[src/rtl/clk_div_pkg.sv]
// Shared constants, state encoding and divider clamp for the clk_div_ctrl block.
package clk_div_pkg;

  localparam int CNT_W_DEF   = 27;
  localparam int BURST_W_DEF = 16;
  localparam int DEF_DIV_DEF = 50000000;
  localparam int MIN_DIV     = 2;

  typedef enum logic {
    IDLE = 1'b0,
    RUN  = 1'b1
  } state_t;

  // Periods below MIN_DIV would need a tick every cycle or none at all.
  function automatic logic [31:0] clamp_div(input logic [31:0] d);
    return (d < 32'(MIN_DIV)) ? 32'(MIN_DIV) : d;
  endfunction

endpackage

[src/rtl/clk_div_ctrl_if.sv]
// Control/config/status bundle for clk_div_ctrl; master drives start/stop/cfg, slave is the divider.
interface clk_div_ctrl_if
  import clk_div_pkg::*;
#(
  parameter int CNT_W   = CNT_W_DEF,
  parameter int BURST_W = BURST_W_DEF
);
  logic               start;
  logic               stop;
  logic               cfg_valid;
  logic               cfg_ready;
  logic [CNT_W-1:0]   cfg_div;
  logic [BURST_W-1:0] cfg_burst;
  logic               tick;
  logic               sq_out;
  logic               running;
  logic               done;
  logic [CNT_W-1:0]   count;

  modport master (
    output start, stop, cfg_valid, cfg_div, cfg_burst,
    input  cfg_ready, tick, sq_out, running, done, count
  );

  modport slave (
    input  start, stop, cfg_valid, cfg_div, cfg_burst,
    output cfg_ready, tick, sq_out, running, done, count
  );
endinterface

[src/rtl/clk_div_sync2.sv]
// Two-flop synchronizer for a single level signal, reset to 0.
module clk_div_sync2 (
  input  logic clk,
  input  logic rst,
  input  logic d,
  output logic q
);
  logic meta;

  always_ff @(posedge clk or posedge rst) begin
    if (rst) begin
      meta <= 1'b0;
      q    <= 1'b0;
    end else begin
      meta <= d;
      q    <= meta;
    end
  end
endmodule

[src/rtl/clk_div_ctrl.sv]
// Programmable clock-enable generator: periodic tick, square wave, bursts, shadowed live reconfig.
// Optional CLKDIV_SYNC_START_EN: start/stop pass through 2-flop synchronizers first.
module clk_div_ctrl
  import clk_div_pkg::*;
#(
  parameter int CNT_W   = CNT_W_DEF,
  parameter int BURST_W = BURST_W_DEF,
  parameter int DEF_DIV = DEF_DIV_DEF
) (
  input logic          clk,
  input logic          rst,
  clk_div_ctrl_if.slave bus
);

  typedef struct packed {
    logic [CNT_W-1:0]   div;
    logic [BURST_W-1:0] burst;
  } cfg_t;

  state_t             state, state_nxt;
  logic               start_s, stop_s;
  logic [CNT_W-1:0]   cnt, div_act;
  logic [BURST_W-1:0] burst_act, ticks_left;
  cfg_t               shadow, cfg_in;
  logic               sh_vld, sq, done_r;
  logic               tick_c, cfg_ready_c, running_c;
  logic               cfg_fire, burst_end, go_run;

`ifdef CLKDIV_SYNC_START_EN
  clk_div_sync2 u_sync_start (.clk(clk), .rst(rst), .d(bus.start), .q(start_s));
  clk_div_sync2 u_sync_stop  (.clk(clk), .rst(rst), .d(bus.stop),  .q(stop_s));
`else
  assign start_s = bus.start;
  assign stop_s  = bus.stop;
`endif

  assign cfg_in.div   = CNT_W'(clamp_div(32'(bus.cfg_div)));
  assign cfg_in.burst = bus.cfg_burst;
  assign cfg_fire     = bus.cfg_valid & cfg_ready_c;

  // div_act only moves at a wrap, so cnt never exceeds div_act-1.
  assign tick_c    = (state == RUN) && (cnt == div_act - CNT_W'(1));
  assign burst_end = tick_c && (burst_act != '0) && (ticks_left == BURST_W'(1));
  assign go_run    = (state == IDLE) && start_s && !stop_s;

  always_ff @(posedge clk or posedge rst) begin
    if (rst) state <= IDLE;
    else     state <= state_nxt;
  end

  always_comb begin
    state_nxt = state;
    if (state == IDLE) begin
      if (go_run) state_nxt = RUN;
    end else begin
      if (stop_s || burst_end) state_nxt = IDLE;
    end
  end

  always_comb begin
    running_c   = (state == RUN);
    cfg_ready_c = (state == IDLE) || !sh_vld;
  end

  always_ff @(posedge clk or posedge rst) begin
    if (rst) begin
      cnt        <= '0;
      div_act    <= CNT_W'(DEF_DIV);
      burst_act  <= '0;
      ticks_left <= '0;
      shadow     <= '0;
      sh_vld     <= 1'b0;
      sq         <= 1'b0;
      done_r     <= 1'b0;
    end else begin
      done_r <= 1'b0;
      if (tick_c) sq <= ~sq;
      if (state == IDLE) begin
        cnt <= '0;
        if (cfg_fire) begin
          div_act   <= cfg_in.div;
          burst_act <= cfg_in.burst;
        end
        if (go_run) ticks_left <= cfg_fire ? cfg_in.burst : burst_act;
      end else if (stop_s) begin
        // stop wins over a completing tick: no done, pending shadow dropped
        cnt    <= '0;
        sh_vld <= 1'b0;
      end else if (burst_end) begin
        cnt    <= '0;
        sh_vld <= 1'b0;
        done_r <= 1'b1;
      end else if (tick_c) begin
        cnt <= '0;
        if (cfg_fire) begin
          div_act    <= cfg_in.div;
          burst_act  <= cfg_in.burst;
          ticks_left <= cfg_in.burst;
        end else if (sh_vld) begin
          div_act    <= shadow.div;
          burst_act  <= shadow.burst;
          ticks_left <= shadow.burst;
          sh_vld     <= 1'b0;
        end else if (burst_act != '0) begin
          ticks_left <= ticks_left - BURST_W'(1);
        end
      end else begin
        cnt <= cnt + CNT_W'(1);
        if (cfg_fire) begin
          shadow <= cfg_in;
          sh_vld <= 1'b1;
        end
      end
    end
  end

  assign bus.cfg_ready = cfg_ready_c;
  assign bus.tick      = tick_c;
  assign bus.sq_out    = sq;
  assign bus.running   = running_c;
  assign bus.done      = done_r;
  assign bus.count     = cnt;

endmodule

[src/flat_wrapper.sv]
// flat-port wrapper written by rule: the top's interface ports become plain ports
module clk_div_ctrl_flat import clk_div_pkg::*;
#(
  parameter int CNT_W   = CNT_W_DEF,
  parameter int BURST_W = BURST_W_DEF,
  parameter int DEF_DIV = DEF_DIV_DEF
)
  (clk, rst, bus_start, bus_stop, bus_cfg_valid, bus_cfg_div, bus_cfg_burst, bus_cfg_ready, bus_tick, bus_sq_out, bus_running, bus_done, bus_count);
  clk_div_ctrl_if #(.CNT_W(CNT_W), .BURST_W(BURST_W)) bus_i ();
  input logic clk;
  input logic rst;
  input wire logic [$bits(bus_i.start)-1:0] bus_start;
  input wire logic [$bits(bus_i.stop)-1:0] bus_stop;
  input wire logic [$bits(bus_i.cfg_valid)-1:0] bus_cfg_valid;
  input wire logic [$bits(bus_i.cfg_div)-1:0] bus_cfg_div;
  input wire logic [$bits(bus_i.cfg_burst)-1:0] bus_cfg_burst;
  output wire logic [$bits(bus_i.cfg_ready)-1:0] bus_cfg_ready;
  output wire logic [$bits(bus_i.tick)-1:0] bus_tick;
  output wire logic [$bits(bus_i.sq_out)-1:0] bus_sq_out;
  output wire logic [$bits(bus_i.running)-1:0] bus_running;
  output wire logic [$bits(bus_i.done)-1:0] bus_done;
  output wire logic [$bits(bus_i.count)-1:0] bus_count;
  assign bus_i.start = bus_start;
  assign bus_i.stop = bus_stop;
  assign bus_i.cfg_valid = bus_cfg_valid;
  assign bus_i.cfg_div = bus_cfg_div;
  assign bus_i.cfg_burst = bus_cfg_burst;
  assign bus_cfg_ready = bus_i.cfg_ready;
  assign bus_tick = bus_i.tick;
  assign bus_sq_out = bus_i.sq_out;
  assign bus_running = bus_i.running;
  assign bus_done = bus_i.done;
  assign bus_count = bus_i.count;
  clk_div_ctrl #(.CNT_W(CNT_W), .BURST_W(BURST_W), .DEF_DIV(DEF_DIV)) u_core (.clk(clk), .rst(rst), .bus(bus_i));
endmodule
[config.mk]
export PLATFORM = ihp-sg13g2
export DESIGN_NAME = clk_div_ctrl_flat
export DESIGN_NICKNAME = d
export VERILOG_FILES = /design/src/rtl/clk_div_pkg.sv /design/src/rtl/clk_div_ctrl_if.sv /design/src/rtl/clk_div_sync2.sv /design/src/rtl/clk_div_ctrl.sv /design/src/flat_wrapper.sv
export SDC_FILE = /design/constraint.sdc
export NUM_CORES = 1
export LEC_CHECK = 0
export BUFFER_PORTS_ARGS = -buffer_cell sg13g2_buf_4
export CAP_MARGIN = 15
export CORE_MARGIN = 20
export CORE_UTILIZATION = 35
export DETAILED_ROUTE_END_ITERATION = 6
export PLACE_DENSITY = 0.54
export REMOVE_ABC_BUFFERS = 1
export SETUP_SLACK_MARGIN = 0.1
export SKIP_CTS_REPAIR_TIMING = 1
export SLEW_MARGIN = 5
export SYNTH_ARGS = -nofsm -noshare
export SYNTH_HDL_FRONTEND = slang
export SYNTH_SLANG_ARGS = --single-unit
[constraint.sdc]
create_clock -name clk -period 3.7 [get_ports clk]
set_input_delay 0.555 -clock clk [delete_from_list [all_inputs] [get_ports clk]]
set_output_delay 0.555 -clock clk [all_outputs]
set_load 0.01 [all_outputs]
==> results of run 1 <==
## final cells by class
type | instances | share of cell area (%)
clock inverter | 5 | 0.1635
multi-input combinational | 581 | 40.41
inverter | 47 | 1.537
clock buffer | 49 | 9.034
sequential | 133 | 39.13
timing repair buffer | 143 | 9.721
## per-stage QoR
step                util (%)  worst slack (ps)  setup TNS (ps)  instance area, µm²
floorplan                  -            -997.0          -42870               13500
global placement       38.24             922.8               0               15120
detailed placement     38.24             881.0               0               15120
CTS                    42.11             804.1               0               16650
global route           42.11             591.5               0               16650
finish                 42.11             846.3               0               16650
## worst max-delay path: stages (launching register included)
cell and delay (ps):
dfrbpq_1 210, nor3_2 180, nand4_1 320, nor4_2 230
nand2b_1 100, a221oi_1 160, nand4_1 330, nor2_1 240
buf_4 160
## report_power, final
part | internal, W | total [W] | switching [W]
combinational | 0.000312 | 0.000595 | 0.000284
sequential | 0.00229 | 0.00244 | 0.000156
clock | 0.00128 | 0.00181 | 0.000528
total | 0.00388 | 0.00485 | 0.000968
## sequential cells by signal, summed over array words and instances (netlist names)
name / flops
u_core.shadow: 43
u_core.bus.count: 27
u_core.div_act: 27
u_core.burst_act: 16
u_core.ticks_left: 16
u_core.bus.done: 1
u_core.bus.running: 1
u_core.bus.sq_out: 1
u_core.sh_vld: 1
## cell families after synthesis
group                     synth area share, %
AOI/OAI and AO/OA                       9.415
xor gates and xnor gates                5.311
buffers and inverters                   6.818
DFF                                     45.85
muxes                                   13.04
and+or+nand+nor                         19.57
## how the worst min path moves through the flow
stage,start,end,cells past startpoint
6_report,u_core.bus.sq_out$_DFFE_PP0P_,u_core.bus.sq_out$_DFFE_PP0P_,1
5_1_grt,u_core.bus.sq_out$_DFFE_PP0P_,u_core.bus.sq_out$_DFFE_PP0P_,1
3_5_place_dp,u_core.bus.sq_out$_DFFE_PP0P_,u_core.bus.sq_out$_DFFE_PP0P_,1
4_1_cts,u_core.bus.sq_out$_DFFE_PP0P_,u_core.bus.sq_out$_DFFE_PP0P_,1
2_1_floorplan,u_core.ticks_left[10]$_DFFE_PP0P_,u_core.ticks_left[10]$_DFFE_PP0P_,2
3_3_place_gp,u_core.bus.sq_out$_DFFE_PP0P_,u_core.bus.sq_out$_DFFE_PP0P_,1
## routing by layer
layer | GRT usage, % | share of wire, % | vias up
Metal1 | - | - | 3265
Metal2 | 16.95 | 54 | 2886
Metal3 | 11.14 | 44 | 99
Metal4 | 0.1425 | 1.8 | 0
Metal5 | 0 | 0 | -
## synth_stat cells, drive strengths merged (5+ instances only)
master / number / area share (%)
a21oi: 42 / 2.7
a221oi: 12 / 1.2
a22oi: 29 / 2.2
and2: 13 / 0.83
and4: 6 / 0.61
buf: 63 / 5.0
dfrbpq: 133 / 46
inv: 47 / 1.8
mux2: 100 / 13
nand2: 40 / 2.0
nand2b: 35 / 2.3
nand3: 20 / 1.3
nand3b: 5 / 0.45
nand4: 26 / 2.0
nor2: 64 / 3.3
nor2b: 16 / 1.0
nor3: 21 / 1.4
nor4: 26 / 2.5
o21ai: 46 / 2.9
or2: 7 / 0.45
or3: 11 / 0.98
xnor2: 31 / 3.2
xor2: 21 / 2.1
==> flow_summary.ini, run 1 <==
[status]
status = finished, violations left
violations = max-fanout violations

[drt]
num_vias = 6250
metal3_length_um = 13230
dr.pass1.iters = 7
drcViolationCount = 0
wl_metal2_um = 16000
drt-wirelength-per-cell_um = 31.06
ant_nets = 0
drtIter0Drc = 284
wl_metal4_um = 528
viasPerCell = 6.524
wirelength_um = 29760

[synthesis]
ys.flop_type = dfrbpq_1
yosys_warnings = 1
syn_avg_cell_area_um2 = 17.25
ys_seq_elements = 133
synth_area_um2 = 14210
synth.distinct_cells = 36
netlist_instances = 824
seq_area_frac_synth_pct = 45.85

[timing]
fmax_mhz = 350.4
post-route-period-util_pct = 77.13
hold_ws_ps = 282.2
skew_ps = 7.633
drv_fanout = 1
finalSetupViolations = 0
rsz0062_at_grt = no
slew_viol_final = 0
final-hold-violation-count = 0
worst_slew_pin_slew_ps = 567.7
max-slew-margin-rel_pct = 77.36
finalCriticalPeriod_ps = 2854

[global_route]
grt_max_degree = 17
antenna_found_initial = 0
grt_pass1_wl_um = 45960
grt_overflow = 0
grt_use_total_pct = 6.899
first_global_vias = 6571

[critical_path]
r2r_cells = 11
crit_required_ps = 3140
reg2reg_to = u_core.div_act[5]$_DFFE_PP0P_
cp.arrival_ps = 2300
cp-start-kind = flop
cp_max_fo = 5
timing.rr.start = u_core.div_act[8]$_DFFE_PP0P_
critical_path_class = flop to output pin
cp-startpoint = u_core.div_act[8]$_DFFE_PP0P_
worst_setup_path_end_kind = output pin
endpoint = bus_tick
r2r_slack_ps = 870

[clocking]
clock-sinks = 133
cts_buffers = 49
root_buffer = buf_8
clk_path_buf_depth = 3
clk_latency_ps = 370
clkTransAtPathRegs_ps = 30
htreeDepth = 5
cts_tree = built

[placed_design]
dpl.cell_count = 904
dp_hpwl_um = 23120
place.gp.congestion = 0.4864
io_buffer_count = 79

[die]
ios = 80
initial_core_util_pct = 35.95
tap_cells = 0
die_h_um = 241.5
coreArea_um2 = 39530
die_area_um2 = 58330
chipWidth_um = 241.5
placementRows = 52

[final_layout]
fin_nets = 1003
antenna_cells = 0
multi_input_area_um2 = 6728
layout_commonest_cell = dfrbpq_1
finalNonFillerCells = 958
area_growth_pct = 17.15
final_cell_mix = dfrbpq_1, mux2_1, buf_4, nor2_1, buf_1
fill_cells = 2396
drive_gt1_share_pct = 14.93
final-seq-area_um2 = 6516

[pwr]
power_leakage_nw = 1539
vdd_ir_drop_max_uv = 2965
power_density_nw_per_um2 = 291.3
total_power_w = 0.004850

[hold_path]
hp-class = flop to flop

[flow_run]
drv_cap = 0
(Power assumes the default switching activity.)
==> inputs of run 2 (changes only) <==
PLACE_DENSITY = 0.56   (was 0.54)
clock period = 2.51 ns   (was 3.7 ns; I/O delays follow)
==> flow_summary.ini, run 2 (synthesis results as in run 1) <==
[status]
status = finished, violations left
violations = max-fanout violations

[final_layout]
largest-register = u_core.shadow
post-route-util_pct = 43.44
multi_input_area_um2 = 6768
final_cell_mix = dfrbpq_1, mux2_1, buf_1, buf_4, nor2_1
final-seq-area_um2 = 6521
fill_cells = 2375
design_area_um2 = 17170
area_growth_pct = 20.82
finalNonFillerCells = 1007
antenna_cells = 0
fin_nets = 1052
drive_gt1_share_pct = 17.18
largest_reg_flops = 43
layout_commonest_cell = dfrbpq_1

[clocking]
clk_path_buf_depth = 3
clock-sinks = 133
cts_buffers = 49
clk_latency_ps = 370
root_buffer = buf_8
cts_tree = built
htreeDepth = 5
clkTransAtPathRegs_ps = 20

[hold_path]
hp-class = input pin to flop
min_from = bus_stop
hold_end = u_core.bus.done$_DFF_PP0_
min_path_cells = 2

[drt]
dr.pass1.iters = 4
wirelength_um = 30350
drtIter0Drc = 249
ant_nets = 0
drt-wirelength-per-cell_um = 30.14
num_vias = 6401
viasPerCell = 6.357
drcViolationCount = 0

[critical_path]
r2r_slack_ps = 240
worst_setup_path_end_kind = output pin
worst_path_largest_cell_delay_ps = 230
r2r_cells = 13
cp-start-kind = flop
reg2reg_to = u_core.div_act[24]$_DFFE_PP0P_
crit_chain = nor4_2 > nand2b_2 > buf_1 > or3_1 > mux2_1 > a221oi_1 > nand4_1 > buf_2 > nor2_2 > buf_8
cp_max_fo = 5
crit_required_ps = 2130
slowest_stage = nor4_2
critical_path_class = flop to output pin
cp.arrival_ps = 1990
timing.rr.start = u_core.div_act[1]$_DFFE_PP0P_

[placed_design]
dpl.cell_count = 928
io_buffer_count = 79
place.gp.congestion = 0.4913
placed_area_um2 = 15390
dp_hpwl_um = 23460

[global_route]
grt_use_total_pct = 6.861
grt_pass1_wl_um = 46030
grt_max_degree = 17
grt_overflow = 0
antenna_found_initial = 0
first_global_vias = 6606

[die]
die_area_um2 = 58330
chipWidth_um = 241.5
die_h_um = 241.5
coreArea_um2 = 39530
ios = 80
initial_core_util_pct = 35.95
tap_cells = 0
placementRows = 52

[timing]
skew_ps = 8.557
post-route-period-util_pct = 94.46
final-hold-violation-count = 0
finalCriticalPeriod_ps = 2371
slew_viol_final = 0
fmax_mhz = 421.8
drv_fanout = 1
worst_slew_pin_slew_ps = 543.3
finalSetupViolations = 0
max-slew-margin-rel_pct = 78.33
rsz0062_at_grt = yes

[flow_run]
drv_cap = 0

[pwr]
power_density_nw_per_um2 = 420.1
total_power_w = 0.007214
power_leakage_nw = 1509
vdd_ir_drop_max_uv = 9207
## run 2: worst max path at each step
stage	startpoint	endpoint	slack [ps]	cells past startpoint
3_5_place_dp	u_core.div_act[0]$_DFFE_PP0P_	u_core.burst_act[8]$_DFFE_PP0P_	60	10
4_1_cts	u_core.div_act[0]$_DFFE_PP0P_	bus_tick	-180	9
6_report	u_core.div_act[1]$_DFFE_PP0P_	bus_tick	140	10
3_3_place_gp	u_core.div_act[0]$_DFFE_PP0P_	u_core.burst_act[8]$_DFFE_PP0P_	50	10
2_1_floorplan	u_core.div_act[8]$_DFFE_PP0P_	u_core.shadow[0]$_DFFE_PP0P_	-2190	8
5_1_grt	u_core.div_act[1]$_DFFE_PP0P_	bus_tick	-50	9
## run 2: power by group
| part | total [W] | switching, W | internal (W) |
|---|---|---|---|
| Clock | 0.00268 | 0.000789 | 0.00189 |
| Sequential | 0.00360 | 0.000224 | 0.00337 |
| Combinational | 0.000935 | 0.000444 | 0.000492 |
| Total | 0.00721 | 0.00146 | 0.00576 |
## run 2: through the flow
step	setup TNS, ps	hold slack [ps]	setup slack [ps]
after floorplan	-150190	271.2	-2187
after CTS	-179.6	186.0	-179.6
after detailed placement	0	279.0	62.07
after global placement	0	279.4	50.64
after global routing	-53.86	180.5	-53.86
final	0	187.1	139.0
## run 2: routing by layer
metal	GRT usage (%)	routed length [µm]	up-vias	share of wire, %
Metal5	0	0	-	0
Metal4	0	934	0	3.1
Metal3	11.09	13270	125	44
Metal2	16.98	16150	2911	53
Metal1	-	-	3365	-
## run 2: critical path, delay by kind of cell, from the launching register on
kind	cells	cell delay (ps)
simple gates	5	770
compound gates	1	170
flops	1	200
mux	1	140
buf+inv	3	340
## run 2: cell type report
cell class / count / share of cell area, %
clock buffer: 49 / 8.760
multi-input combinational: 581 / 39.41
clock inverter: 5 / 0.1585
inverter: 47 / 1.490
timing repair buffer: 192 / 12.20
sequential: 133 / 37.98
==> inputs of run 3 (changes only) <==
--- a/config.mk
+++ b/config.mk
@@ -14,5 +14,4 @@
 export REMOVE_ABC_BUFFERS = 1
 export SETUP_SLACK_MARGIN = 0.1
-export SKIP_CTS_REPAIR_TIMING = 1
 export SLEW_MARGIN = 5
 export SYNTH_ARGS = -nofsm -noshare
==> constraint.sdc (replaced) <==
create_clock -name clk -period 2.51 [get_ports clk]
set_input_delay 0.502 -clock clk [delete_from_list [all_inputs] [get_ports clk]]
set_output_delay 0.502 -clock clk [all_outputs]
set_load 0.01 [all_outputs]
==> flow_summary.ini, run 3 (synthesis results as in run 1) <==
[global_route]
grt_pass1_wl_um = 46610
first_global_vias = 6625
grt_overflow = 0
grt_max_degree = 17
antenna_found_initial = 0
grt_use_total_pct = 6.897

[final_layout]
multi_input_area_um2 = 6799
largest-register = u_core.shadow
fill_cells = 2347
final_cell_mix = dfrbpq_1, mux2_1, buf_1, buf_4, nor2_1
layout_commonest_cell = dfrbpq_1
fin_nets = 1077
drive_gt1_share_pct = 18.80
largest_reg_flops = 43
final-seq-area_um2 = 6523
antenna_cells = 0
design_area_um2 = 17570
area_growth_pct = 23.61

[placed_design]
placed_area_um2 = 15390
dp_hpwl_um = 23250
io_buffer_count = 79
place.gp.congestion = 0.4925

[clocking]
clkTransAtPathRegs_ps = 20
clk_path_buf_depth = 3
htreeDepth = 5
postCtsHoldBufs = 0
root_buffer = buf_8
cts_buffers = 49
clk_latency_ps = 370
cts_tree = built
clock-sinks = 133

[critical_path]
cp_max_fo = 8
r2r_cells = 19
cp.arrival_ps = 2690
worst_setup_path_end_kind = flop
crit_required_ps = 2760
critical_path_class = flop to flop
cp-start-kind = flop

[status]
status = finished, violations left
violations = max-fanout violations

[die]
coreArea_um2 = 39530
chipWidth_um = 241.5
tap_cells = 0
initial_core_util_pct = 35.95
die_area_um2 = 58330
placementRows = 52
ios = 80
die_h_um = 241.5

[hold_path]
min_path_cells = 1
hp-class = flop to flop

[drt]
drtIter0Drc = 293
num_vias = 6506
ant_nets = 0
wirelength_um = 30510
drcViolationCount = 0
viasPerCell = 6.304
drt-wirelength-per-cell_um = 29.56
dr.pass1.iters = 4

[timing]
finalCriticalPeriod_ps = 2437
skew_ps = 6.062
drv_fanout = 1
post-route-period-util_pct = 97.08
rsz0062_at_grt = yes
fmax_mhz = 410.4
finalSetupViolations = 0
tns_ps = 0
max-slew-margin-rel_pct = 86.16
final-hold-violation-count = 0
worst_slew_pin_slew_ps = 346.9
slew_viol_final = 0

[pwr]
vdd_ir_drop_max_uv = 14550
power_leakage_nw = 1501
power_density_nw_per_um2 = 412.9

[flow_run]
drv_cap = 0
## run 3: changes by cell type in the layout (fill, tap and decap cells not counted), sizes merged
cell and change:
buf +25
## run 3: worst paths after layout
path	startpoint	end	slack (ps)
max	u_core.div_act[1]$_DFFE_PP0P_	u_core.shadow[6]$_DFFE_PP0P_	70
min	u_core.bus.sq_out$_DFFE_PP0P_	u_core.bus.sq_out$_DFFE_PP0P_	280
max reg2reg	u_core.div_act[1]$_DFFE_PP0P_	u_core.shadow[6]$_DFFE_PP0P_	70
min reg2reg	u_core.bus.sq_out$_DFFE_PP0P_	u_core.bus.sq_out$_DFFE_PP0P_	280
max in group asynchronous	rst	u_core.burst_act[6]$_DFFE_PP0P_	1370
min in group asynchronous	rst	u_core.shadow[3]$_DFFE_PP0P_	470
## run 3: critical path, stage by stage (launching register included)
cell and delay (ps):
dfrbpq_2 200, nor4_2 240, buf_1 130, nand4_1 140, o21ai_1 130, nand4_1 160, buf_1 110, buf_1 70
buf_1 70, buf_1 70, nor2_1 70, nand4_1 160, buf_2 130, buf_2 90, nor2_2 80, nor4_2 50
buf_2 100, buf_2 100, buf_8 100, mux2_1 140
## run 3: area by class of cell
class                           instances  area share, %
Multi-Input combinational cell        581          38.70
Sequential cell                       133          37.13
Timing Repair Buffer                  217          14.00
Clock buffer                           49          8.562
Inverter                               47          1.456
Clock inverter                          5         0.1549
## run 3: where the power goes
group	internal (W)	total [W]	switching, W
registers	0.00337	0.00361	0.000234
logic	0.000517	0.000965	0.000447
clock network	0.00189	0.00268	0.000787
## run 3: per-stage QoR
step | std cells | hold WS [ps] | setup WS (ps) | util (%) | total power [W]
after floorplan | 761 | 271.2 | -2187 | - | 0.004225
after global placement | 928 | 272.4 | 85.31 | 38.93 | 0.004511
after detailed placement | 928 | 272.8 | 91.01 | 38.93 | 0.004523
after CTS | 991 | 282.4 | 85.26 | 43.02 | 0.007218
after global routing | 1032 | 301.8 | -132.2 | 44.44 | 0.007532
final | 1032 | 280.0 | 73.19 | 44.44 | 0.007253
## run 3: repair_timing
item | 4_1_cts | 5_1_grt
pin swaps | 10 | 11
resized for setup | 6 | 42
endpoints found under the setup margin | 17 | 109
setup buffers | 9 | 41
## run 3: per-layer routing
| layer | wire length (µm) | vias up | track usage [%] |
|---|---|---|---|
| Metal2 | 16820 | 2970 | 17.46 |
| Metal1 | - | 3414 | - |
| Metal4 | 669 | 0 | 0 |
| Metal5 | 0 | - | 0 |
| Metal3 | 13010 | 122 | 10.84 |
